--- config.mk ---
export PLATFORM = ihp-sg13g2
export DESIGN_NAME = axi_ofm_writer
export DESIGN_NICKNAME = d
export VERILOG_FILES = /design/src/rtl/axi_ofm_writer.sv
export SDC_FILE = /design/constraint.sdc
export NUM_CORES = 1
export LEC_CHECK = 0
export ABC_AREA = 1
export CAP_MARGIN = 20
export CORE_MARGIN = 30
export CORE_UTILIZATION = 50
export DETAILED_ROUTE_END_ITERATION = 12
export DONT_BUFFER_PORTS = 1
export GPL_TIMING_DRIVEN = 0
export PLACE_DENSITY = 0.68
export SETUP_SLACK_MARGIN = 0.05
export SKIP_CTS_REPAIR_TIMING = 1
export SLEW_MARGIN = 0
export SYNTH_ARGS = -nofsm -noshare
export SYNTH_HDL_FRONTEND = slang
export SYNTH_SLANG_ARGS = --single-unit
--- constraint.sdc ---
create_clock -name clk -period 3 [get_ports clk]
set_clock_uncertainty 0.05 [all_clocks]
set_input_delay 0.6 -clock clk [delete_from_list [all_inputs] [get_ports clk]]
set_output_delay 0.6 -clock clk [all_outputs]
set_load 0.01 [all_outputs]
--- src/rtl/axi_ofm_writer.sv ---
// AXI4 write initiator: buffers the OFM stream in a FIFO and writes it to DRAM as
// INCR bursts that never cross 4 KB. Optional stall counter under OFM_WR_PERF_EN.
module axi_ofm_writer #(
  parameter int AXI_WIDTH_AD = 32,
  parameter int AXI_WIDTH_ID = 4,
  parameter int AXI_WIDTH_DA = 32,
  parameter int BURST_LEN    = 16,
  parameter int FIFO_DEPTH   = 32,
  parameter int CNT_W        = 20
) (
  input  logic                      clk,
  input  logic                      rst,
  input  logic                      i_start,
  input  logic [AXI_WIDTH_AD-1:0]   i_base_addr,
  input  logic [CNT_W-1:0]          i_num_words,
  input  logic                      s_valid,
  output logic                      s_ready,
  input  logic [AXI_WIDTH_DA-1:0]   s_data,
  output logic                      M_AWVALID,
  input  logic                      M_AWREADY,
  output logic [AXI_WIDTH_AD-1:0]   M_AWADDR,
  output logic [AXI_WIDTH_ID-1:0]   M_AWID,
  output logic [7:0]                M_AWLEN,
  output logic [2:0]                M_AWSIZE,
  output logic [1:0]                M_AWBURST,
  output logic                      M_WVALID,
  input  logic                      M_WREADY,
  output logic [AXI_WIDTH_DA-1:0]   M_WDATA,
  output logic [AXI_WIDTH_DA/8-1:0] M_WSTRB,
  output logic                      M_WLAST,
  input  logic                      M_BVALID,
  output logic                      M_BREADY,
  input  logic [1:0]                M_BRESP,
  output logic                      o_busy,
  output logic                      o_done,
  output logic                      o_err,
  output logic [2:0]                o_dbg_state
`ifdef OFM_WR_PERF_EN
  ,
  output logic [31:0]               o_stall_cycles
`endif
);

  // Handshakes: a transfer happens on a rising clk edge where valid && ready are both
  // high; once valid rises, it and its payload stay stable until that transfer.

  localparam int PW = $clog2(FIFO_DEPTH);
  localparam int CW = PW + 1;

  typedef enum logic [2:0] {
    S_IDLE = 3'd0,
    S_CALC = 3'd1,
    S_ADDR = 3'd2,
    S_DATA = 3'd3,
    S_RESP = 3'd4,
    S_DONE = 3'd5
  } state_t;

  state_t state_q, state_d;

  logic [AXI_WIDTH_DA-1:0] mem [FIFO_DEPTH];
  logic [PW-1:0]           wr_ptr, rd_ptr;
  logic [CW-1:0]           count;

  logic [AXI_WIDTH_AD-1:0] addr_q;
  logic [CNT_W-1:0]        rem_q;
  logic [CNT_W-1:0]        rem_next;
  logic [8:0]              len_q;
  logic [8:0]              beat_q;
  logic                    err_q;

  logic                    start_acc;
  logic                    push;
  logic                    pop;
  logic                    last_beat;
  logic [10:0]             words_to_4k;
  logic [31:0]             len_w;
  logic [8:0]              len_c;

  assign start_acc = (state_q == S_IDLE) && i_start;
  assign o_busy    = (state_q == S_CALC) || (state_q == S_ADDR) ||
                     (state_q == S_DATA) || (state_q == S_RESP);
  assign s_ready   = (count < CW'(FIFO_DEPTH)) && o_busy;
  assign push      = s_valid && s_ready;
  assign pop       = M_WVALID && M_WREADY;
  assign last_beat = (beat_q == len_q - 9'd1);
  assign rem_next  = rem_q - CNT_W'(len_q);

  // Burst length: smallest of the burst cap, the words left, and the words to the next 4 KB page.
  always_comb begin
    words_to_4k = 11'd1024 - {1'b0, addr_q[11:2]};
    len_w = 32'(BURST_LEN);
    if (32'(rem_q) < len_w)       len_w = 32'(rem_q);
    if (32'(words_to_4k) < len_w) len_w = 32'(words_to_4k);
    len_c = len_w[8:0];
  end

  always_ff @(posedge clk or posedge rst) begin
    if (rst) state_q <= S_IDLE;
    else     state_q <= state_d;
  end

  always_comb begin
    state_d   = state_q;
    M_AWVALID = 1'b0;
    M_WVALID  = 1'b0;
    M_WLAST   = 1'b0;
    M_BREADY  = 1'b0;
    o_done    = 1'b0;
    case (state_q)
      S_IDLE: begin
        if (i_start) state_d = (i_num_words == '0) ? S_DONE : S_CALC;
      end
      S_CALC: begin
        // Start only once the whole burst is buffered, so WVALID never drops mid-burst.
        if (32'(count) >= 32'(len_c)) state_d = S_ADDR;
      end
      S_ADDR: begin
        M_AWVALID = 1'b1;
        if (M_AWREADY) state_d = S_DATA;
      end
      S_DATA: begin
        M_WVALID = 1'b1;
        M_WLAST  = last_beat;
        if (M_WREADY && last_beat) state_d = S_RESP;
      end
      S_RESP: begin
        M_BREADY = 1'b1;
        if (M_BVALID) state_d = (rem_next == '0) ? S_DONE : S_CALC;
      end
      S_DONE: begin
        o_done  = 1'b1;
        state_d = S_IDLE;
      end
      default: state_d = S_IDLE;
    endcase
  end

  always_ff @(posedge clk or posedge rst) begin
    if (rst) begin
      addr_q <= '0;
      rem_q  <= '0;
      len_q  <= '0;
      beat_q <= '0;
      err_q  <= 1'b0;
    end else begin
      if (start_acc) begin
        addr_q <= i_base_addr;
        rem_q  <= i_num_words;
        err_q  <= 1'b0;
      end
      if (state_q == S_CALC && state_d == S_ADDR) begin
        len_q  <= len_c;
        beat_q <= '0;
      end
      if (pop) beat_q <= beat_q + 9'd1;
      if (state_q == S_RESP && M_BVALID) begin
        if (M_BRESP != 2'b00) err_q <= 1'b1;
        addr_q <= addr_q + AXI_WIDTH_AD'({len_q, 2'b00});
        rem_q  <= rem_next;
      end
    end
  end

  // Stream FIFO; a new job discards words left over from the previous one.
  always_ff @(posedge clk or posedge rst) begin
    if (rst) begin
      wr_ptr <= '0;
      rd_ptr <= '0;
      count  <= '0;
    end else if (start_acc) begin
      wr_ptr <= '0;
      rd_ptr <= '0;
      count  <= '0;
    end else begin
      if (push) wr_ptr <= wr_ptr + 1'b1;
      if (pop)  rd_ptr <= rd_ptr + 1'b1;
      if (push && !pop)      count <= count + 1'b1;
      else if (!push && pop) count <= count - 1'b1;
    end
  end

  always_ff @(posedge clk) begin
    if (push) mem[wr_ptr] <= s_data;
  end

  assign M_AWADDR    = addr_q;
  assign M_AWID      = '0;
  assign M_AWLEN     = 8'(len_q - 9'd1);
  assign M_AWSIZE    = 3'b010;
  assign M_AWBURST   = 2'b01;
  assign M_WDATA     = mem[rd_ptr];
  assign M_WSTRB     = '1;
  assign o_err       = err_q;
  assign o_dbg_state = state_q;

`ifdef OFM_WR_PERF_EN
  logic [31:0] stall_q;

  always_ff @(posedge clk or posedge rst) begin
    if (rst)            stall_q <= '0;
    else if (start_acc) stall_q <= '0;
    else if (o_busy && ((state_q == S_CALC) || (M_WVALID && !M_WREADY)))
      stall_q <= stall_q + 32'd1;
  end

  assign o_stall_cycles = stall_q;
`endif

endmodule
==> impl_metrics.toml <==
[route]
detail_route.wl_per_cell_um = 52.3
drc = 0
dr.pass1.iters = 5
wl_metal4_mm = 74.0
via_per_inst = 7.18
totalWireLength_mm = 406
wl_metal2_mm = 146
ant_nets = 0
drt_iter0_markers = 8313
via_count = 55746
wl_metal3_mm = 173

[synthesis]
postSynthCellCount = 5914
synth_seq_cells = 1110
netlist_area_um2 = 95500
yosysSeqAreaShare_pct = 57.0
yosys_warnings = 1
syn_avg_cell_area_um2 = 16.1
synth_cell_type_count = 37

[grt]
antenna_found_initial = 2
grt_max_degree = 17
grt_pass1_vias = 49021
grt_pass1_wl_mm = 519
overflow = 0
grt_use_total_pct = 20.1

[min_path]
worstHoldPathType = "in2reg"
min_from = "s_data[12]"
min_to = "mem[31][12]"
holdPathStages = 2

[final_layout]
finalInstanceArea_um2 = 123000
drive_above_1_share_pct = 9.52
fin_nets = 7838
area_growth_pct = 28.7
postLayoutCoreUtil_pct = 64.8

[critical_path]
reg2reg_depth = 13
cp.required_ns = 2.35
rrSetupSlack_ns = 0.18
worst-path-max-fanout = 8
cp-start-kind = "flip-flop"
crit_arrival_ns = 2.37
timing.rr.start = "o_dbg_state[0]"
timing.rr.end = "mem[2][15]"
crit_type = "reg2out"
cp-end-kind = "output port"

[clocking]
cts_inserted_buffers = 188
htreeDepth = 5
clock_path_buffers = 4
tritoncts = "done"
clk_pin_slew_ns = 0.03
cts_sinks = 1110
clk_latency_ns = 0.41
cts_root_buf = "buf_16"

[timing]
setup_ws_ns = -0.0227
slew_viol_final = 0
hold_viol_final = 0
tightestPinTransition_ns = 0.740
rsz0062_at_grt = "yes"
fmaxAchievable_mhz = 331
setup_viol = 3
fanout_violations = 2
period_minus_slack_ns = 3.02
finalCritPeriodShare_pct = 101
slew_headroom_pct = 70.5

[floorplanning]
die_w_um = 497
fp-row-count = 115
start_util_pct = 50.3
core_um2 = 190000
io_pins = 189
die-height_um = 497
n_tap_cell = 0
die_area_um2 = 247000

[place]
place_area_um2 = 107000
port_buffers = 0
gp_congestion = 0.583
hpwl_mm = 321

[pwr]
leakagePower_nw = 5080
ir_drop_v = 0.0162
p_per_area_nw_per_um2 = 508
power.total_mw = 62.5

[run]
cap_violations = 0

[run_status]
violations = "fanout limit, setup timing"
status = "finished, violations left"
through the flow:
step                setup TNS (ns)  hold WS (ns)  worst slack (ns)  cells
floorplan                        0         0.216             0.654   6949
global placement            -26.04         0.225             -1.23   6949
detailed placement          -62.08         0.229             -2.28   7484
CTS                         -79.80         0.156             -2.86   7684
global route                 -1.90         0.153            -0.168   7755
finish                     -0.0266         0.232           -0.0227   7768
logic make-up after synthesis:
group / Yosys count / share of synthesized area [%]
other: 2 / 0.0152
xor gates and xnor gates: 35 / 0.532
DFF: 1110 / 57.0
AOI/OAI and AO/OA: 1896 / 19.1
and+or+nand+nor: 2011 / 16.7
buffers and inverters: 848 / 6.47
muxes: 12 / 0.228
registers in the layout (all words and copies together) (netlist names):
signal	flops
mem	1024
M_AWADDR	32
rem_q	20
beat_q	9
count	6
len_q	5
rd_ptr	5
wr_ptr	5
o_dbg_state	3
o_err	1
how the worst max path moves through the flow:
stage,startpoint,to,cells past startpoint
6_report,rd_ptr[0],M_WDATA[31],12
5_1_grt,rd_ptr[1],M_WDATA[31],14
4_1_cts,rd_ptr[1],M_WDATA[10],14
3_5_place_dp,rd_ptr[1],M_WDATA[10],14
3_3_place_gp,rd_ptr[1],M_WDATA[1],10
2_1_floorplan,rst,M_AWADDR[0],1
cell type report:
type | count | area [µm²]
inverters | 259 | 1490
plain buffers | 587 | 7150
diodes | 13 | 70.8
repair buffers | 608 | 8050
clock inverters | 1 | 7.26
clock buffers | 199 | 9030
flip-flops and latches | 1110 | 54400
multi-input cells | 3954 | 35200
fillers | 9179 | 66800
tie cells | 1037 | 7530
per-layer routing:
layer   up-vias  part of all wire, %  track usage (%)
Metal5        -                  3.4            0.677
Metal2    25861                   36             41.7
Metal1    23589                    -                -
Metal4      779                   18             6.54
Metal3     5517                   42             32.9
power breakdown:
part	internal (mW)	switching [mW]
logic	6.32	12.5
clock network	9.65	4.96
registers	27.1	1.95
placed cells by master (no fill, tap or decap), types with 35 or more instances in the layout:
cell      count
a22oi_1     146
nand3_1     248
buf_4        75
nor3_1       39
buf_1       784
nor2b_1      68
inv_1       246
a21oi_1     350
buf_8       180
nand2b_1    131
o21ai_1    1227
nand2_1    1246
buf_16      275
nor2_1      142
dfrbpq_1   1107
a21o_1       35
tiehi      1030
a221oi_1    113
buf_2        80
cell usage after synthesis (all sizes together):
library cell | n | share of area [%]
a22oi | 146 | 1.7
or4 | 1 | 0.015
xnor2 | 27 | 0.41
tiehi | 1 | 0.0076
nand3b | 3 | 0.040
nor4 | 12 | 0.14
dfrbpq | 1110 | 57
a21oi | 374 | 3.6
nor2b | 73 | 0.69
nor3 | 54 | 0.56
tielo | 1 | 0.0076
xor2 | 8 | 0.12
nand4 | 14 | 0.16
and3 | 10 | 0.13
nand3 | 248 | 2.4
nor2 | 172 | 1.4
a21o | 36 | 0.48
and2 | 13 | 0.12
o21ai | 1227 | 12
mux2 | 12 | 0.23
nand2b | 135 | 1.3
inv | 259 | 1.5
buf | 589 | 5.0
a221oi | 113 | 1.7
nand2 | 1275 | 9.8
and4 | 1 | 0.015
critical path, cell delays in order (launching register included):
cell and delay, ns:
dfrbpq_2 0.23, buf_8 0.11, buf_16 0.08, nor2_2 0.07, buf_8 0.10, buf_8 0.10
buf_16 0.09, buf_8 0.10, buf_8 0.13, a21oi_1 0.08, a221oi_1 0.41, nor2_1 0.12
a22oi_1 0.32
Note: power is estimated with default switching activity, not from simulation.
